`config.mk`:
```
export PLATFORM = asap7
export DESIGN_NAME = mem_access_ctrl
export DESIGN_NICKNAME = d
export VERILOG_FILES = /design/src/rtl/loopyV_data_types.sv /design/src/rtl/mem_align.sv /design/src/rtl/mem_access_ctrl.sv
export SDC_FILE = /design/constraint.sdc
export NUM_CORES = 1
export LEC_CHECK = 0
export ABC_AREA = 1
export BUFFER_PORTS_ARGS = -buffer_cell BUFx3_ASAP7_75t_R
export CORE_MARGIN = 2
export CORE_UTILIZATION = 45
export CORNER = TC
export CTS_BUF_LIST = BUFx4_ASAP7_75t_R
export DETAILED_ROUTE_END_ITERATION = 16
export PLACE_DENSITY = 0.72
export SLEW_MARGIN = 20
export SYNTH_ARGS = -nofsm -noshare
export SYNTH_HDL_FRONTEND = slang
export SYNTH_SLANG_ARGS = --single-unit
export TNS_END_PERCENT = 50
```
`constraint.sdc`:
```
# times in ps, capacitances in fF
create_clock -name clk -period 335 [get_ports clk]
set_input_delay 67 -clock clk [delete_from_list [all_inputs] [get_ports clk]]
set_output_delay 67 -clock clk [all_outputs]
set_load 1 [all_outputs]
```
`src/rtl/loopyV_data_types.sv`:
```
// loopyV_data_types: shared core types, funct3 encodings and the memory-controller state enum
package loopyV_data_types;
    localparam logic [2:0] FUNCT3_BYTE   = 3'b000;
    localparam logic [2:0] FUNCT3_HALF   = 3'b001;
    localparam logic [2:0] FUNCT3_WORD   = 3'b010;
    localparam logic [2:0] FUNCT3_BYTE_U = 3'b100;
    localparam logic [2:0] FUNCT3_HALF_U = 3'b101;

    typedef enum logic [1:0] {
        IDLE = 2'd0,
        REQ  = 2'd1,
        RESP = 2'd2,
        DONE = 2'd3
    } memCtrlStateType;

    function automatic logic is_misaligned(input logic [2:0] funct3, input logic [1:0] off);
        return (funct3[1:0] == 2'b01 && off[0]) || (funct3 == FUNCT3_WORD && off != 2'b00);
    endfunction
endpackage

```
`src/rtl/mem_align.sv`:
```
// mem_align: byte-lane enables and store replication for the issuing access,
// lane extraction and sign/zero extension for the returning load word
module mem_align
    import loopyV_data_types::*;
(
    input  logic [2:0]  funct3,
    input  logic [1:0]  off,
    input  logic [31:0] store_data,
    input  logic [2:0]  ld_funct3,
    input  logic [1:0]  ld_off,
    input  logic [31:0] rdata,
    output logic [3:0]  be,
    output logic [31:0] wdata,
    output logic [31:0] ldata
);
    logic        is_b, is_h;
    logic [15:0] ld_h;

    assign is_b  = funct3 == FUNCT3_BYTE || funct3 == FUNCT3_BYTE_U;
    assign is_h  = funct3 == FUNCT3_HALF || funct3 == FUNCT3_HALF_U;
    assign be    = is_b ? 4'b0001 << off : is_h ? 4'b0011 << off : 4'b1111;
    assign wdata = is_b ? {4{store_data[7:0]}} : is_h ? {2{store_data[15:0]}} : store_data;
    assign ld_h  = 16'(rdata >> {ld_off, 3'b000});
    assign ldata = ld_funct3 == FUNCT3_BYTE   ? {{24{ld_h[7]}}, ld_h[7:0]} :
                   ld_funct3 == FUNCT3_BYTE_U ? {24'b0, ld_h[7:0]} :
                   ld_funct3 == FUNCT3_HALF   ? {{16{ld_h[15]}}, ld_h} :
                   ld_funct3 == FUNCT3_HALF_U ? {16'b0, ld_h} : rdata;
endmodule

```
`src/rtl/mem_access_ctrl.sv`:
```
// mem_access_ctrl: MEM-stage load/store bus sequencer with pipeline stall.
// Optional MISALIGN_TRAP_EN: misaligned H/W accesses trap instead of issuing.
module mem_access_ctrl
    import loopyV_data_types::*;
(
    input  logic        clk,
    input  logic        rst,
    input  logic        memValid,
    input  logic        loadSignal,
    input  logic        storeSignal,
    input  logic [2:0]  loadStoreByteSelect,
    input  logic [31:0] memAddr,
    input  logic [31:0] storeData,
    output logic        stallReq,
    output logic        busReq,
    output logic        busWe,
    output logic [31:0] busAddr,
    output logic [3:0]  busBe,
    output logic [31:0] busWdata,
    input  logic        busGnt,
    input  logic        busRvalid,
    input  logic [31:0] busRdata,
    output logic [31:0] loadData,
    output logic        loadDataValid,
    output logic        misalignTrap
);
    memCtrlStateType state_q, state_d;
    logic [31:0] addr_q, addr_d, wdata_q, wdata_d, ldata_q, ldata_d, wdata_n, ldata_n;
    logic [3:0]  be_q, be_d, be_n;
    logic [2:0]  funct3_q, funct3_d;
    logic        we_q, we_d, trap_q, trap_d, misalign;

    mem_align u_align (
        .funct3    (loadStoreByteSelect),
        .off       (memAddr[1:0]),
        .store_data(storeData),
        .ld_funct3 (funct3_q),
        .ld_off    (addr_q[1:0]),
        .rdata     (busRdata),
        .be        (be_n),
        .wdata     (wdata_n),
        .ldata     (ldata_n)
    );

`ifdef MISALIGN_TRAP_EN
    assign misalign     = is_misaligned(loadStoreByteSelect, memAddr[1:0]);
    assign misalignTrap = state_q == DONE && trap_q;
`else
    assign misalign     = 1'b0;
    assign misalignTrap = 1'b0;
`endif

    always_comb begin
        state_d  = state_q;
        addr_d   = addr_q;
        funct3_d = funct3_q;
        we_d     = we_q;
        be_d     = be_q;
        wdata_d  = wdata_q;
        ldata_d  = ldata_q;
        trap_d   = trap_q;
        stallReq = 1'b0;
        case (state_q)
            IDLE: if (memValid && (loadSignal || storeSignal)) begin
                stallReq = 1'b1;
                addr_d   = memAddr;
                funct3_d = loadStoreByteSelect;
                we_d     = storeSignal;
                be_d     = be_n;
                wdata_d  = wdata_n;
                trap_d   = misalign;
                state_d  = misalign ? DONE : REQ;
            end
            REQ: begin
                stallReq = 1'b1;
                if (busGnt) state_d = we_q ? DONE : RESP;
            end
            RESP: begin
                stallReq = 1'b1;
                if (busRvalid) begin
                    ldata_d = ldata_n;
                    state_d = DONE;
                end
            end
            default: state_d = IDLE;
        endcase
    end

    always_ff @(posedge clk) begin
        if (rst) begin
            state_q  <= IDLE;
            addr_q   <= '0;
            funct3_q <= '0;
            we_q     <= 1'b0;
            be_q     <= '0;
            wdata_q  <= '0;
            ldata_q  <= '0;
            trap_q   <= 1'b0;
        end else begin
            state_q  <= state_d;
            addr_q   <= addr_d;
            funct3_q <= funct3_d;
            we_q     <= we_d;
            be_q     <= be_d;
            wdata_q  <= wdata_d;
            ldata_q  <= ldata_d;
            trap_q   <= trap_d;
        end
    end

    assign busReq        = state_q == REQ;
    assign busWe         = we_q;
    assign busAddr       = {addr_q[31:2], 2'b00};
    assign busBe         = be_q;
    assign busWdata      = wdata_q;
    assign loadData      = ldata_q;
    assign loadDataValid = state_q == DONE && !we_q && !trap_q;
endmodule
```
`asap7_excerpts/config.mk`:
```
# Excerpt of asap7/config.mk
# A value set with ?= is a default, which the design's own settings replace.
export DONT_USE_CELLS          = *x1p*_ASAP7* *xp*_ASAP7*
export DONT_USE_CELLS          += SDF* ICG*
export IO_PLACER_H             ?= M4
export IO_PLACER_V             ?= M5
export PLACE_DENSITY ?= 0.60
export MIN_ROUTING_LAYER       ?= M2
export MIN_CLK_ROUTING_LAYER   ?= M4
export MAX_ROUTING_LAYER       ?= M7
```
`asap7_excerpts/tech.lef`:
```
# Excerpt of asap7/lef/asap7_tech_1x_201209.lef
LAYER M2
  TYPE ROUTING ;
  DIRECTION HORIZONTAL ;
  WIDTH 0.018 ;
  PITCH 0.045 0.036 ;
END M2
LAYER M3
  TYPE ROUTING ;
  DIRECTION VERTICAL ;
  PITCH 0.036 ;
  WIDTH 0.018 ;
END M3
LAYER M4
  TYPE ROUTING ;
  DIRECTION HORIZONTAL ;
  PITCH 0.048 ;
  WIDTH 0.024 ;
END M4
LAYER M5
  TYPE ROUTING ;
  DIRECTION VERTICAL ;
  PITCH 0.048 ;
  WIDTH 0.024 ;
END M5
LAYER M6
  TYPE ROUTING ;
  DIRECTION HORIZONTAL ;
  PITCH 0.064 ;
  WIDTH 0.032 ;
END M6
LAYER M7
  TYPE ROUTING ;
  DIRECTION VERTICAL ;
  PITCH 0.064 ;
  WIDTH 0.032 ;
  TYPE ROUTING ;
  DIRECTION VERTICAL ;
END M7
# Excerpt of asap7/lef/asap7sc7p5t_28_R_1x_220121a.lef
SITE asap7sc7p5t
  CLASS CORE ;
  SIZE 0.054 BY 0.270 ;
END asap7sc7p5t
```
`asap7_excerpts/setRC.tcl`:
```
# Excerpt of asap7/setRC.tcl
# kohm/um and fF/um, for estimates until the routed wires are extracted.
set_layer_rc -layer M2 -resistance 4.62311E-02 -capacitance 1.84542E-01
set_layer_rc -layer M3 -resistance 3.63251E-02 -capacitance 1.53955E-01
set_layer_rc -layer M4 -resistance 2.03083E-02 -capacitance 1.89434E-01
set_layer_rc -layer M5 -resistance 1.93005E-02 -capacitance 1.71593E-01
set_layer_rc -layer M6 -resistance 1.18619E-02 -capacitance 1.76146E-01
set_layer_rc -layer M7 -resistance 1.25311E-02 -capacitance 1.47030E-01
set_wire_rc -signal -resistance 3.23151E-02 -capacitance 1.73323E-01
set_wire_rc -clock -resistance 5.13971E-02 -capacitance 1.44549E-01
```
`asap7_excerpts/cells.lib`:
```
/* Parts of the Liberty data used for synthesis and timing (excerpt, values as in the source).
   Cells: for some kinds of gate, the type with the most instances after synthesis of the first run.
   Some cells of the worst setup path after synthesis of the first run are included. Some of that
   path's arcs have their delay table, with only the index points near the path's slews and loads.
   Units and nominal conditions, the same in each file, are given once. Everything else is left out.
   */
/* asap7/lib/NLDM/asap7sc7p5t_AO_RVT_TT_nldm_211120.lib.gz */
library (asap7sc7p5t_AO_RVT_TT_nldm_211120) {
  delay_model : table_lookup;
  capacitive_load_unit (1,ff);
  leakage_power_unit : "1pW";
  time_unit : "1ps";
  voltage_unit : "1V";
  nom_temperature : 25;
  nom_voltage : 0.7;
  operating_conditions (PVT_0P7V_25C) {
    process : 1;
    temperature : 25;
    voltage : 0.7;
  }
  lu_table_template (delay_template_7x7_x1) {
    variable_1 : input_net_transition;
    variable_2 : total_output_net_capacitance;
  }
  cell (AO21x1_ASAP7_75t_R) {
    area : 0.08748;
    leakage_power () {
      value : 121.333;
    }
    pin (Y) {
      direction : output;
      function : "(A1 * A2) + (B)";
      max_capacitance : 46.08;
      timing () {
        related_pin : "A1";
        timing_sense : positive_unate;
        timing_type : combinational;
        cell_fall (delay_template_7x7_x1) {
          index_1 ("5, 10, 20");
          index_2 ("0.72, 1.44");
          values ( \
            "19.7031, 22.7409", \
            "21.1685, 24.2102", \
            "24.4273, 27.4572" \
          );
        }
      }
    }
    pin (A1) {
      direction : input;
      capacitance : 0.556025;
    }
    pin (A2) {
      direction : input;
      capacitance : 0.57002;
    }
    pin (B) {
      direction : input;
      capacitance : 0.570737;
    }
  }
}
/* asap7/lib/NLDM/asap7sc7p5t_INVBUF_RVT_TT_nldm_220122.lib.gz */
library (asap7sc7p5t_INVBUF_RVT_TT_nldm_211120) {
  lu_table_template (delay_template_7x7_x1) {
    variable_1 : input_net_transition;
    variable_2 : total_output_net_capacitance;
  }
  cell (BUFx2_ASAP7_75t_R) {
    area : 0.0729;
    leakage_power () {
      value : 136.426;
    }
    pin (Y) {
      direction : output;
      function : "A";
      max_capacitance : 92.16;
    }
    pin (A) {
      direction : input;
      capacitance : 0.534279;
    }
  }
  cell (BUFx6f_ASAP7_75t_R) {
    area : 0.1458;
    pin (Y) {
      direction : output;
      function : "A";
      max_capacitance : 184.32;
      timing () {
        related_pin : "A";
        timing_sense : positive_unate;
        timing_type : combinational;
        cell_rise (delay_template_7x7_x1) {
          index_1 ("10, 20");
          index_2 ("5.76, 11.52");
          values ( \
            "18.8364, 23.095", \
            "22.1322, 26.3731" \
          );
        }
        cell_fall (delay_template_7x7_x1) {
          index_1 ("10, 20");
          index_2 ("2.88, 5.76, 11.52");
          values ( \
            "17.6858, 19.9362, 23.7036", \
            "21.2604, 23.4789, 27.2467" \
          );
        }
      }
    }
    pin (A) {
      direction : input;
      capacitance : 1.20287;
    }
  }
  cell (INVx1_ASAP7_75t_R) {
    area : 0.04374;
    leakage_power () {
      value : 51.1588;
    }
    pin (Y) {
      direction : output;
      function : "!A";
      max_capacitance : 46.08;
    }
    pin (A) {
      direction : input;
      capacitance : 0.619928;
    }
  }
  cell (INVx3_ASAP7_75t_R) {
    area : 0.0729;
    pin (Y) {
      direction : output;
      function : "!A";
      max_capacitance : 92.16;
      timing () {
        related_pin : "A";
        timing_sense : negative_unate;
        timing_type : combinational;
        cell_fall (delay_template_7x7_x1) {
          index_1 ("10, 20, 40");
          index_2 ("1.44, 2.88, 5.76");
          values ( \
            "6.43062, 8.34563, 11.4836", \
            "8.38607, 10.9878, 14.9703", \
            "10.9016, 14.5221, 19.9901" \
          );
        }
      }
    }
    pin (A) {
      direction : input;
      capacitance : 1.76686;
    }
  }
}
/* asap7/lib/NLDM/asap7sc7p5t_OA_RVT_TT_nldm_211120.lib.gz */
library (asap7sc7p5t_OA_RVT_TT_nldm_211120) {
  cell (OA21x2_ASAP7_75t_R) {
    area : 0.10206;
    leakage_power () {
      value : 177.822;
    }
    pin (Y) {
      direction : output;
      function : "(A1 * B) + (A2 * B)";
      max_capacitance : 92.16;
    }
    pin (A1) {
      direction : input;
      capacitance : 0.554684;
    }
    pin (A2) {
      direction : input;
      capacitance : 0.584891;
    }
    pin (B) {
      direction : input;
      capacitance : 0.572654;
    }
  }
}
/* asap7/lib/NLDM/asap7sc7p5t_SEQ_RVT_TT_nldm_220123.lib */
library (asap7sc7p5t_SEQ_RVT_TT_nldm_220123) {
  lu_table_template (delay_template_7x7) {
    variable_1 : input_net_transition;
    variable_2 : total_output_net_capacitance;
  }
  cell (DFFHQNx1_ASAP7_75t_R) {
    area : 0.2916;
    leakage_power () {
      value : 229.737;
    }
    pin (QN) {
      direction : output;
      function : "IQN";
      max_capacitance : 46.08;
      timing () {
        related_pin : "CLK";
        timing_sense : non_unate;
        timing_type : rising_edge;
        cell_fall (delay_template_7x7) {
          index_1 ("5, 10");
          index_2 ("1.44, 2.88, 5.76");
          values ( \
            "50.6291, 58.9449, 71.3712", \
            "52.3665, 60.6831, 73.1098" \
          );
        }
      }
    }
    pin (CLK) {
      direction : input;
      capacitance : 0.474736;
    }
    pin (D) {
      direction : input;
      capacitance : 0.558822;
    }
    ff (IQN,IQNN) {
      clocked_on : "CLK";
      next_state : "!D";
    }
  }
}
/* asap7/lib/NLDM/asap7sc7p5t_SIMPLE_RVT_TT_nldm_211120.lib.gz */
library (asap7sc7p5t_SIMPLE_RVT_TT_nldm_211120) {
  lu_table_template (delay_template_7x7_x1) {
    variable_1 : input_net_transition;
    variable_2 : total_output_net_capacitance;
  }
  cell (AND3x1_ASAP7_75t_R) {
    area : 0.08748;
    pin (Y) {
      direction : output;
      function : "(A * B * C)";
      max_capacitance : 46.08;
      timing () {
        related_pin : "A";
        timing_sense : positive_unate;
        timing_type : combinational;
        cell_rise (delay_template_7x7_x1) {
          index_1 ("20, 40, 80");
          index_2 ("0.72, 1.44, 2.88");
          values ( \
            "26.0651, 29.7847, 36.242", \
            "30.938, 34.7693, 41.3084", \
            "37.527, 41.366, 47.9587" \
          );
        }
      }
    }
    pin (A) {
      direction : input;
      capacitance : 0.589755;
    }
    pin (B) {
      direction : input;
      capacitance : 0.553015;
    }
    pin (C) {
      direction : input;
      capacitance : 0.55229;
    }
  }
}
```
### After elaboration in Yosys (flattened, before gate mapping)

Index checks and enable logic that the tools add are counted.

* add/subtract/negate cells: 0
* multipliers: 0
* div/mod/pow operators: 0
* magnitude comparators: 0
* equality and inequality tests: 12
* shifts and indexed selects: 3
* muxes and demuxes: 15
* bitwise gates (word level): 0
* reductions and logical operators: 13

Operators by type and width (count)
* 32-bit 2-to-1 mux: 6
* 32-bit by 5-bit >> shifter with 16-bit output: 1
* 3-bit equality test, second input constant: 4
* 4-bit 2-to-1 mux: 2
* 3-bit by 1-bit equality test with 1-bit output, second input constant: 2
* 3-bit zero test: 2
* 2-bit 2-to-1 mux: 3
* 2-bit one-hot mux with 3 select lines: 1
* 2-bit equality test, second input constant: 2
* 2-bit inequality test, second input constant: 2
* 2-bit AND reduction: 2
* 1-bit by 2-bit left shift with 4-bit output, first input constant: 1
* 2-bit by 2-bit left shift with 4-bit output, first input constant: 1
* 1-bit logical OR: 3
* 3-bit AND reduction: 1
* 2-bit by 1-bit equality test with 1-bit output, second input constant: 1
* 1-bit logical AND: 2
* 2-bit zero test: 1
* 1-bit 2-to-1 mux: 2
* 2-bit by 1-bit inequality test with 1-bit output, second input constant: 1
* 1-bit one-hot mux with 2 select lines: 1
* 2-bit OR reduction: 1
* 1-bit zero test: 1

* flip-flop bits (word level): 106
* latch bits: 0
* bits in writable memories: 0
* memory bits (read-only): 0
* output and inout bits: 105
* memories: 0

### Longest topological paths before layout

Gate-level depths: netlist of the first run.

* depth after elaboration: 5
* gate-level depth with buffers: 8
* gate-level depth less buffers: 6

### Hierarchy

From an unflattened synthesis of the first run, not the netlist that was laid out.

* cell total of the unflattened synthesis: 841
* area, all modules: 101.491 um^2

By module, submodules not included
* mem_access_ctrl: times used 1, cells an instance 585, area each 73.921 um^2
* mem_align: times used 1, cells an instance 256, area each 27.571 um^2

### Worst setup path before layout of the first run

No wires, ideal clock.

* kind: reg-to-reg
* start: reg state_q[1]
* end: reg ldata_q[10] (netlist: loadData[10])
* arrival: 218.7 ps
* setup slack: 94.7 ps
* cell stages (with the launch flop): 9
* path through: DFFHQNx1 > INVx2 > AND3x1 > BUFx6f > INVx3 > BUFx12f > BUFx6f > AO21x1 > AOI21x1

* longest elaborated chain between the ends: 2

Ends and longest elaborated chain
* start: declaration: line mem_access_ctrl.sv:27 `memCtrlStateType state_q, state_d;`
* start signal: assignment: line mem_access_ctrl.sv:100 `state_q <= state_d;`
* 2-bit equality test: line mem_access_ctrl.sv:63 `case (state_q)`
* 2-bit AND reduction (no line)
* end signal: assignment: line mem_access_ctrl.sv:106 `ldata_q <= ldata_d;`
* end: declaration: line mem_access_ctrl.sv:28 `logic [31:0] addr_q, addr_d, wdata_q, wdata_d, ldata_q, ldata_d, wdata_n, ldata_n;`

Every way passes these cells.
A chain may end at the register's enable or synchronous reset.

### Worst setup path in the final report of the first run

* start: reg state_q[0]
* end: out stallReq

* longest elaborated chain between the ends: 3
* elaborated cells on any way between the ends: 5
* classes of those cells: 2 x eq/ne; 1 x mux; 2 x reduce/logical

Ends and longest elaborated chain
* 2-bit by 1-bit equality test with 1-bit output / 2-bit equality test (equally long branches): line mem_access_ctrl.sv:63
* 2-bit OR reduction (no line)
* 1-bit one-hot mux with 2 select lines *: line mem_access_ctrl.sv:63
* end: declaration: line mem_access_ctrl.sv:14 `output logic stallReq,`

Mark *: on every way between the ends. The rest lies on a longest branch, timed or not.

### Use of the excerpt's cells after synthesis of the first run

Cells by type
* INVx1: count 140, area of all instances 6.124 um^2
* DFFHQNx1: count 106, area of all instances 30.910 um^2
* OA21x2: count 87, area of all instances 8.879 um^2
* AO21x1: count 74, area of all instances 6.474 um^2
* BUFx2: count 73, area of all instances 5.322 um^2
* AND3x1: count 19, area of all instances 1.662 um^2
* BUFx6f: count 4, area of all instances 0.583 um^2
* INVx3: count 1, area of all instances 0.073 um^2
* other types (17): count 282, area of all instances 29.073 um^2
* total: count 786, area of all instances 89.098 um^2

### Worst setup path after synthesis of the first run, arc by arc

No wires, ideal clock.

* kind: reg-to-reg
* clock arrival at the launching flip-flop: 0.0 ps

Arc by arc
* DFFHQNx1: arc CLK->QN, edges rise->fall, input slew 0.0 ps, output load 2.70 fF, arc delay 56.2 ps
* INVx2: arc A->Y, edges fall->rise, input slew 33.7 ps, output load 3.74 fF, arc delay 20.6 ps
* AND3x1: arc A->Y, edges rise->rise, input slew 24.3 ps, output load 1.20 fF, arc delay 29.6 ps
* BUFx6f: arc A->Y, edges rise->rise, input slew 17.6 ps, output load 11.04 fF, arc delay 25.2 ps
* INVx3: arc A->Y, edges rise->fall, input slew 20.5 ps, output load 2.88 fF, arc delay 11.1 ps
* BUFx12f: arc A->Y, edges fall->fall, input slew 11.7 ps, output load 10.51 fF, arc delay 20.7 ps
* BUFx6f: arc A->Y, edges fall->fall, input slew 11.6 ps, output load 5.47 fF, arc delay 20.3 ps
* AO21x1: arc A1->Y, edges fall->fall, input slew 10.9 ps, output load 1.13 fF, arc delay 23.2 ps
* AOI21x1: arc B->Y, edges fall->rise, input slew 12.7 ps, output load 0.56 fF, arc delay 11.9 ps

* arrival: 218.7 ps
* required time: 313.4 ps
* setup slack: 94.7 ps

==> results of run 1 <==
==> critical path, delay by kind of cell, from the launching register on <==
kind          cells  cell delay, ps
flops             1              72
simple gates      3              68
buf+inv           2              32
==> cell families after synthesis <==
group	count (synthesis)	share of synthesized area
buffers and inverters	228	0.152
AO/OA/AOI/OAI	278	0.327
other	1	0.000491
AND/OR/NAND/NOR	173	0.173
flip-flops	106	0.347
==> flip-flops by register name (all words and copies together) (netlist names) <==
signal,flops
busBe,4
loadData,32
busWdata,32
addr_q,32
state_q,2
busWe,1
funct3_q,3
==> area by class of cell <==
class                      instances  area [µm²]  area share
timing repair buffer             221        19.4       0.183
multi-input combinational        451        44.6       0.421
clock inverter                     5       0.306     0.00289
tie                                3       0.131     0.00124
tap                              102        2.97      0.0281
clock buffer                      11        1.12      0.0106
sequential                       106        30.9       0.292
inverter                         144        6.47      0.0611
==> power by group <==
group / internal (µW) / switching (µW) / leakage, µW / total [µW]
clock network: 63.6 / 123 / 0.00159 / 186
registers: 439 / 21.5 / 0.0238 / 460
logic: 177 / 188 / 0.0747 / 365
total: 679 / 332 / 0.100 / 1010
==> metal layers <==
metal | up-vias | share of wire
M7 | - | 0
M6 | 0 | 0
M5 | 0 | 0.054
M4 | 113 | 0.15
M3 | 393 | 0.42
M2 | 3417 | 0.37
M1 | 2749 | -
==> worst min path at each step <==
stage	startpoint	endpoint	slack (ps)	cells after the start
3_5_place_dp	busWdata[0]$_SDFFE_PP0P_	busWdata[0]$_SDFFE_PP0P_	56	1
5_1_grt	memAddr[22]	addr_q[22]$_SDFFE_PP0P_	10	2
3_3_place_gp	busWdata[0]$_SDFFE_PP0P_	busWdata[0]$_SDFFE_PP0P_	53	1
6_report	memAddr[24]	addr_q[24]$_SDFFE_PP0P_	16	2
4_1_cts	memAddr[13]	addr_q[13]$_SDFFE_PP0P_	14	2
2_1_floorplan	busWdata[0]$_SDFFE_PP0P_	busWdata[0]$_SDFFE_PP0P_	51	1
==> cell usage in the layout (no fill, tap or decap), drive strengths merged <==
master and instances:
AND2 30, AND3 19, AO21 74, AO22 4
AOI21 72, AOI211 2, BUF 232, DFFHQN 106
INV 149, NAND2 47, NAND3 1, NOR2 60
OA21 87, OAI21 39, OR3 16, TIELO 3
==> through the flow <==
| stage | setup slack [ps] | util | hold WS [ps] |
|---|---|---|---|
| 2_1_floorplan | 94.7 | - | 51.4 |
| 3_3_place_gp | 65.2 | 0.543 | 52.7 |
| 3_5_place_dp | 65.0 | 0.543 | 55.7 |
| 4_1_cts | 26.4 | 0.550 | 14.1 |
| 5_1_grt | 15.2 | 0.550 | 10.4 |
| 6_report | 29.0 | 0.550 | 16.1 |
==> results.md, run 1 <==
* Status: finished clean
* Post-DP Area at about 100 µm²
* Share of cells above drive strength 1 at 0.387
* Setup_tns at 0 ps
* Worst r2r src: state_q[0]$_SDFFE_PP0P_
* CTS tree: built
* Post-Syn Area per Cell at around 0.11 µm²
* Area grow syn2layout at 19.0%
* Vias in the first global route at 6306
* Fillers at 1112
* Worst-Skew Late Latency at between 60 and 70 ps
* WP data arrival at 239 ps
* # hold bufs at CTS at 0
* Antenna cells at 0
* Wire length per cell at 2.09 µm
* Routed wl M3 at 923 µm
* Die width at between 15 and 20 µm
* Post-synth top area share at 0.347
* Top Ports at 211
* Rel. slew slack at 0.521
* Fin. max-slew vios at 0
* Layout Cells excl Fill at 1043
* Final Cycle Share at 0.914
* Via density at 6.40
* Crit path kind: flip-flop to primary output
* Most frequently used flop master after synthesis: DFFHQNx1
* Core ar. at about 190 µm²
* Ys async rst share at 0
* Max Root-Sink Buffers at 2
* Crit-path slowest cell: DFFHQNx1
* Worst vdd ir at approximately 2.8 mV
* First-pass GRT wire length at 3340 µm
* Worst setup EP type: primary output
* Layout net count at 1042
* LEAKAGE at around 0.1 µW
* Routed WL at 2180 µm
* Internal reg-to-reg setup slack at 59 ps
* Yosys warns at 1
* Row Count at 51
* CTS Sinks at 106
* Post-Syn Area at 89.1 µm²
* CP Launch Point: state_q[0]$_SDFFE_PP0P_
* Critical-path cell list: NAND2x1 > INVx1 > NAND2x1 > AND2x2 > BUFx3
* Layout Skew at between 4 and 5 ps
* Critical Path End: stallReq
* GR M4 Demand/Resource at 0.0558
* Commonest cells in the netlist: INVx1 (140), DFFHQNx1 (106), OA21x2 (87)
* Gr ovfl total at 0
* M4 routed WL at 330 µm
* Fmax at 3270 MHz
* Fin. Hold Viols at 0
* CTS Buf Count at 9
* RR Endpoint: busWdata[6]$_SDFFE_PP0P_
* H-tree levels at 3
* # setup viols final at 0
* Worst path max stage delay at approximately 72 ps
* M2 usage at 0.167
* 1st-pass router iterations at 4
* Synth unique cells at 25
* Via count at 6672
* Maximum number of pins on one net before global-route repair at 58
* Input/output buffers at 207
* Clk slew on worst S/H paths at 31 ps
* Setup repair bufs after CTS at 0
* Remaining routing DRC violations at 0
* Final antenna-violating net count at 0
* HPWL after detailed placement at 1700 µm
* M2 wire length at a little over 800 µm
* Crit path max fanout at 5
* Reg2Reg Depth at 5
* Initial DRC Count at 150
* Post-CTS Resized at 0
* Maxcap violations at 0
* Hold Crit Class: input port to flip-flop
* Initial Util at 0.463
* Die Y at 18.1 µm
* Post-synth top area cell: DFFHQNx1
* Design area at 106 µm²
* PwrDens at 9540 mW/mm²
* Total GRT Usage at 0.0802
* CP Launch Type: flip-flop
* Worst Tran Pin Value at about 150 ps
* Sequential fraction of the synthesis area at 0.347
* Cell count after synthesis at 786
* DP Cell Count at 1027
* Synth area leaders: DFFHQNx1 (35%), OA21x2 (10%), AOI21x1 (9.4%)
* Synthesis-stage register bit count at roughly 110
* Grt M3 use at 0.143
* WP data required at ~270 ps
* Most common cell in the netlist: INVx1
* Root buffer cell: BUFx4
* Cell mode on critical path: NAND2x1
* Gp weighted congestion at 0.580
* Full die area at ~330 µm²
* Crit path time final at 306 ps
* Total power at 1010 µW
* GRT busiest layer: M2
* RSZ-0062 raised after global routing: false
(Power assumes the default switching activity.)
==> run 2: changes to the inputs <==
--- a/config.mk
+++ b/config.mk
@@ -7,12 +7,15 @@
 export LEC_CHECK = 0
 export ABC_AREA = 1
 export BUFFER_PORTS_ARGS = -buffer_cell BUFx3_ASAP7_75t_R
-export CORE_MARGIN = 2
-export CORE_UTILIZATION = 45
+export CELL_PAD_IN_SITES_DETAIL_PLACEMENT = 1
+export CELL_PAD_IN_SITES_GLOBAL_PLACEMENT = 1
+export CORE_MARGIN = 1
+export CORE_UTILIZATION = 41
 export CORNER = TC
 export CTS_BUF_LIST = BUFx4_ASAP7_75t_R
 export DETAILED_ROUTE_END_ITERATION = 16
-export PLACE_DENSITY = 0.72
+export GPL_TIMING_DRIVEN = 0
+export PLACE_DENSITY_LB_ADDON = 0.1
 export SLEW_MARGIN = 20
 export SYNTH_ARGS = -nofsm -noshare
 export SYNTH_HDL_FRONTEND = slang
==> results.md, run 2 (synthesized netlist as in run 1, its figures left out) <==
* Commonest cells after routing, fill and taps aside: BUFx3 (209), INVx1 (140), DFFHQNx1 (106), OA21x2 (87), AO21x1 (74)
* Layout Skew at 5.16 ps (+0.990 ps)
* Core ar. at 214 µm² (+11%)
* Maximum number of pins on one net before global-route repair at 19 (-67%)
* HPWL after detailed placement at 1860 µm (+8.9%)
* WP data required at 268 ps (about the same)
* Clock share of power at 0.188 (+0.004)
* Initial DRC Count at 61 (-59%)
* Crit path kind: flip-flop to primary output
* Worst r2r src: state_q[0]$_SDFFE_PP0P_
* Routed wl M3 at 1090 µm (+18%)
* Die width at 16.7 µm (-7.4%)
* CTS tree: built
* Crit path max fanout at 5 (unchanged)
* Design area at 112 µm² (+5.6%)
* Commonest non-fill, non-tap cell in the layout: BUFx3
* Multi-input gate area at 44.6 µm² (unchanged)
* CTS Sinks at 106 (unchanged)
* Wire length per cell at 2.04 µm (-2.3%)
* Fmax at 3240 MHz (-0.80%)
* Register area at 30.9 µm² (about the same)
* Total power at 1060 µW (+4.7%)
* Routed WL at 2280 µm (+4.7%)
* Share of cells above drive strength 1 at 0.427 (+0.0399)
* RSZ-0062 raised after global routing: false
* Setup_tns at 0 ps (unchanged)
* Layout net count at 1111 (+6.6%)
* LEAKAGE at 0.109 µW (+8.6%)
* Via density at 6.21 (-2.9%)
* Gr ovfl total at 0 (unchanged)
* H-tree levels at 3 (unchanged)
* Antenna cells at 0 (unchanged)
* Status: finished clean
* Worst vdd ir at 2.82 mV (+2.1%)
* Post-DP Area at 110 µm² (+5.5%)
* Area grow syn2layout at 25.6%
* Final antenna-violating net count at 0 (unchanged)
* Hold path cells at 2 (unchanged)
* Logic pwr share at 0.379 (+0.018)
* Root buffer cell: BUFx4
* Seq pwr share at 0.434 (-0.021)
* Hold Crit Endpoint: addr_q[2]$_SDFFE_PP0P_
* Rel. slew slack at 0.692 (+0.172)
* Max Root-Sink Buffers at 2 (unchanged)
* M4 routed WL at 198 µm (-40%)
* Fillers at 1656 (+49%)
* Maxcap violations at 0 (unchanged)
* CTS Buf Count at 9 (unchanged)
* WP data arrival at 241 ps (+2 ps)
* Hold WS at 13.5 ps (-2.67 ps)
* Reg2Reg Depth at 6 (+1)
* Fin. Hold Viols at 0 (unchanged)
* Input/output buffers at 206 (-0.48%)
* # hold bufs at CTS at 0 (unchanged)
* Switching share of total power at 0.338 (+0.00981)
* 1st-pass router iterations at 4 (unchanged)
* Worst Tran Pin Value at 98.4 ps (-55.0 ps)
* Pint at 700 µW (+3.2%)
* Via count at 6942 (+4.0%)
* PwrDens at 9460 mW/mm² (-0.85%)
* Total GRT Usage at 0.0991 (+0.0189)
* RR Endpoint: funct3_q[0]$_SDFFE_PP0P_
* # setup viols final at 0 (unchanged)
* Row Count at 54 (+5.9%)
* Setup repair bufs after CTS at 0 (unchanged)
* Hold Crit Start: memAddr[2]
* First-pass GRT wire length at 3520 µm (+5.5%)
* Remaining routing DRC violations at 0 (unchanged)
* Final Core Density at 0.523 (-0.0278)
* Final Cycle Share at 0.921 (+0.00733)
* Vias in the first global route at 7069 (+12%)
* Full die area at 280 µm² (-14%)
* Gp weighted congestion at 0.557 (-3.9%)
* P_sw at 358 µW (+7.8%)
* Post-CTS Resized at 0 (unchanged)
* CP Launch Type: flip-flop
* Initial Util at 0.416 (-0.0466)
* Fin. max-slew vios at 0 (unchanged)
* Internal reg-to-reg setup slack at 68 ps (+9 ps)
* Die Y at 16.7 µm (-7.4%)
* Hold Crit Class: input port to flip-flop
* Worst-Skew Late Latency at 68 ps (+2 ps)
* M2 wire length at 894 µm (+11%)
* Crit path time final at 308 ps (+2.46 ps)
* Clk slew on worst S/H paths at 34 ps (+2 ps)
* Worst setup EP type: primary output
* Top Ports at 211 (unchanged)
==> run 2: cell count changes in the layout (fill, tap and decap cells not counted), moves of 2 or more <==
cell     before  now
BUFx2         0   73
BUFx3       219  209
BUFx12f       0    3
BUFx4        11    9
BUFx6f        2    4
INVx2         7    5
INVx5         0    2
==> run 2: how the worst max path moves through the flow <==
stage / from / to / slack (ps)
floorplan: state_q[1]$_SDFFE_PP0P_ / loadData[10]$_SDFFE_PP0P_ / 95
global placement: storeSignal / funct3_q[0]$_SDFFE_PP0P_ / 60
detailed placement: storeSignal / funct3_q[0]$_SDFFE_PP0P_ / 58
CTS: state_q[0]$_SDFFE_PP0P_ / stallReq / 22
global route: state_q[0]$_SDFFE_PP0P_ / stallReq / 12
finish: state_q[0]$_SDFFE_PP0P_ / stallReq / 27
==> run 2: routing by layer <==
layer,track usage,vias up,share of wire
M7,0,-,0
M6,0,0,0
M5,0.0318,0,0.046
M4,0.0437,125,0.087
M3,0.202,312,0.48
M2,0.206,3618,0.39
M1,-,2887,-
==> run 2: power by group through the flow <==
stage	clock, µW	combinational, µW	sequential (µW)
after floorplan	0	280	473
after global placement	0	403	476
after detailed placement	0	404	476
after CTS	202	405	459
after global routing	213	422	461
final	199	401	459
==> run 2: area by class of cell <==
type | instances | share of cell area
Timing Repair Buffer | 206 | 0.161
Buffer | 84 | 0.0632
Multi-Input combinational cell | 451 | 0.399
Inverter | 144 | 0.0577
Clock inverter | 7 | 0.00573
Tie cell | 3 | 0.00117
Clock buffer | 9 | 0.00821
Sequential cell | 106 | 0.276
Tap cell | 108 | 0.0281
==> run 2: metrics by stage <==
| stage | std cells | setup WS, ps |
|---|---|---|
| after global placement | 1102 | 59.6 |
| after floorplan | 788 | 94.7 |
| after detailed placement | 1102 | 57.7 |
| after global routing | 1118 | 11.6 |
| final | 1118 | 26.5 |
| after CTS | 1118 | 21.9 |
==> run 2: critical path, cell delays in order, from the launching register on <==
cell	delay, ps
DFFHQNx1	73
NAND2x1	26
INVx1	13
NAND2x1	18
AND2x2	25
BUFx3	18
==> run 3: changes to the inputs <==
--- a/config.mk
+++ b/config.mk
@@ -10,11 +10,12 @@
 export CELL_PAD_IN_SITES_DETAIL_PLACEMENT = 1
 export CELL_PAD_IN_SITES_GLOBAL_PLACEMENT = 1
 export CORE_MARGIN = 1
-export CORE_UTILIZATION = 41
+export CORE_UTILIZATION = 40
 export CORNER = TC
-export CTS_BUF_LIST = BUFx4_ASAP7_75t_R
+export CTS_BUF_LIST = BUFx16f_ASAP7_75t_R
 export DETAILED_ROUTE_END_ITERATION = 16
 export GPL_TIMING_DRIVEN = 0
+export HOLD_SLACK_MARGIN = 3.0
 export PLACE_DENSITY_LB_ADDON = 0.1
 export SLEW_MARGIN = 20
 export SYNTH_ARGS = -nofsm -noshare
==> results.md, run 3 (synthesized netlist as in run 1, its figures left out) <==
* Critical-path cell list: NAND2x1 > INVx1 > NAND2x1 > AND2x2 > BUFx3
* Die Y at 16.9 µm (+1.1%)
* Setup repair bufs after CTS at 0 (unchanged)
* Layout Skew at 3.14 ps (-2.01 ps)
* CTS tree: built
* Crit path kind: flip-flop to primary output
* RR Endpoint: addr_q[28]$_SDFFE_PP0P_
* Worst setup EP type: primary output
* Worst-Skew Late Latency at 48 ps (-20 ps)
* Cell mode on critical path: NAND2x1
* PwrDens at 10900 mW/mm² (+15%)
* Via density at 6.24 (+0.55%)
* Total GRT Usage at 0.0989 (-0.000238)
* Post-route worst setup slack at 53.0 ps (+26.5 ps)
* Total power at 1250 µW (+18%)
* Worst vdd ir at 4.10 mV (+45%)
* Die width at 16.9 µm (+1.1%)
* CTS Sinks at 106 (unchanged)
* Final antenna-violating net count at 0 (unchanged)
* Full die area at 286 µm² (+2.2%)
* Routed WL at 2280 µm (about the same)
* Fin. max-slew vios at 0 (unchanged)
* Via count at 6968 (+0.37%)
* Reg2Reg Depth at 6 (unchanged)
* # hold bufs at CTS at 0 (unchanged)
* Worst path max stage delay at 66 ps (-7 ps)
* CP Launch Type: flip-flop
* Fin. Hold Viols at 0 (unchanged)
* Remaining routing DRC violations at 0 (unchanged)
* Status: finished clean
* Input/output buffers at 206 (unchanged)
* Hold path cells at 2 (unchanged)
* Setup_tns at 0 ps (unchanged)
* Vias in the first global route at 7250 (+2.6%)
* LEAKAGE at 0.113 µW (+3.7%)
* Rel. slew slack at 0.698 (+0.00519)
* Wire length per cell at 2.04 µm (about the same)
* Commonest non-fill, non-tap cell in the layout: BUFx3
* CTS Buf Count at 9 (unchanged)
* Initial Util at 0.412 (-0.00454)
* Post-CTS Resized at 0 (unchanged)
* Top Ports at 211 (unchanged)
* Layout net count at 1111 (unchanged)
* Place WS at 59.1 ps (+1.41 ps)
* Gp weighted congestion at 0.572 (+2.6%)
* Internal reg-to-reg setup slack at 76 ps (+9 ps)
* Crit-path slowest cell: DFFHQNx1
* Clk slew on worst S/H paths at 15 ps (-18 ps)
* Final Cycle Share at 0.842 (-0.0791)
* Fmax at 3550 MHz (+9.4%)
* RSZ-0062 raised after global routing: false
* WP data arrival at 215 ps (-27 ps)
* Hold Crit Endpoint: addr_q[4]$_SDFFE_PP0P_
* Hold Crit Class: input port to flip-flop
* H-tree levels at 3 (unchanged)
* # setup viols final at 0 (unchanged)
* Maximum number of pins on one net before global-route repair at 17 (-2)
* Final Core Density at 0.528 (+0.00534)
* Commonest cells after routing, fill and taps aside: BUFx3 (209), INVx1 (141), DFFHQNx1 (106), OA21x2 (87), AO21x1 (74)
* Maxcap violations at 0 (unchanged)
* Antenna cells at 0 (unchanged)
* Row Count at 54 (unchanged)
* 1st-pass router iterations at 3 (-1)
* HPWL after detailed placement at 1870 µm (+0.93%)
* Crit path time final at 282 ps (-26.5 ps)
* Core ar. at 217 µm² (+1.1%)
* Crit path max fanout at 5 (unchanged)
* Gr ovfl total at 0 (unchanged)
* Worst Tran Pin Value at 96.8 ps (-1.66 ps)
* Hold Crit Start: memAddr[4]
* WP data required at 268 ps (about the same)
* Worst r2r src: state_q[0]$_SDFFE_PP0P_
* Share of cells above drive strength 1 at 0.425 (-0.00213)
* First-pass GRT wire length at 3590 µm (+2.0%)
* Max Root-Sink Buffers at 2 (unchanged)
* Area grow syn2layout at 28.3%
* Initial DRC Count at 84 (+38%)
* Root buffer cell: BUFx16f
-- run 3: changes by cell type in the layout (fill, tap and decap cells not counted), moves of 2 or more --
cell | previous run | this run
INVx5 | 2 | 0
INVx2 | 5 | 3
BUFx4 | 9 | 0
BUFx16f | 0 | 11
-- run 3: metal layers --
layer | track usage | wire (µm)
M4 | 0.0404 | 187
M5 | 0.0362 | 119
M6 | 0 | 0
M3 | 0.200 | 1080
M7 | 0 | 0
M2 | 0.206 | 890
-- run 3: final cells by class --
cell class              count  area, µm²
plain buffers              84       7.07
clock buffers              11       3.53
clock inverters             3      0.423
fillers                  1671        102
inverters                 144       6.46
multi-input cells         451       44.6
flip-flops and latches    106       30.9
well taps                 108       3.15
tie cells                   3      0.131
repair buffers            206       18.0
-- run 3: stage by stage --
stage | cells | hold WS, ps | instance area (µm²)
after floorplan | 788 | 51.4 | 89.2
after CTS | 1116 | 36.5 | 114
after detailed placement | 1102 | 53.8 | 110
after global routing | 1116 | 36.2 | 114
after global placement | 1102 | 53.4 | 110
final | 1116 | 37.8 | 114
-- run 3: critical path: cells and delay by family (launching register included) --
kind	cells	cell delay, ps
buffers and inverters	2	31
flip-flops	1	66
AND/OR/NAND/NOR	3	68
-- run 3: how the worst max path moves through the flow --
stage / from / to / slack, ps / depth (start not counted)
2_1_floorplan: state_q[1]$_SDFFE_PP0P_ / loadData[10]$_SDFFE_PP0P_ / 95 / 8
3_3_place_gp: storeSignal / busWdata[0]$_SDFFE_PP0P_ / 60 / 7
3_5_place_dp: storeSignal / funct3_q[0]$_SDFFE_PP0P_ / 59 / 7
4_1_cts: state_q[0]$_SDFFE_PP0P_ / stallReq / 50 / 5
5_1_grt: state_q[0]$_SDFFE_PP0P_ / stallReq / 43 / 5
6_report: state_q[0]$_SDFFE_PP0P_ / stallReq / 53 / 5
-- run 3: report_power, final --
group | internal [µW] | switching (µW)
combinational | 202 | 199
sequential | 445 | 20.5
clock | 228 | 151
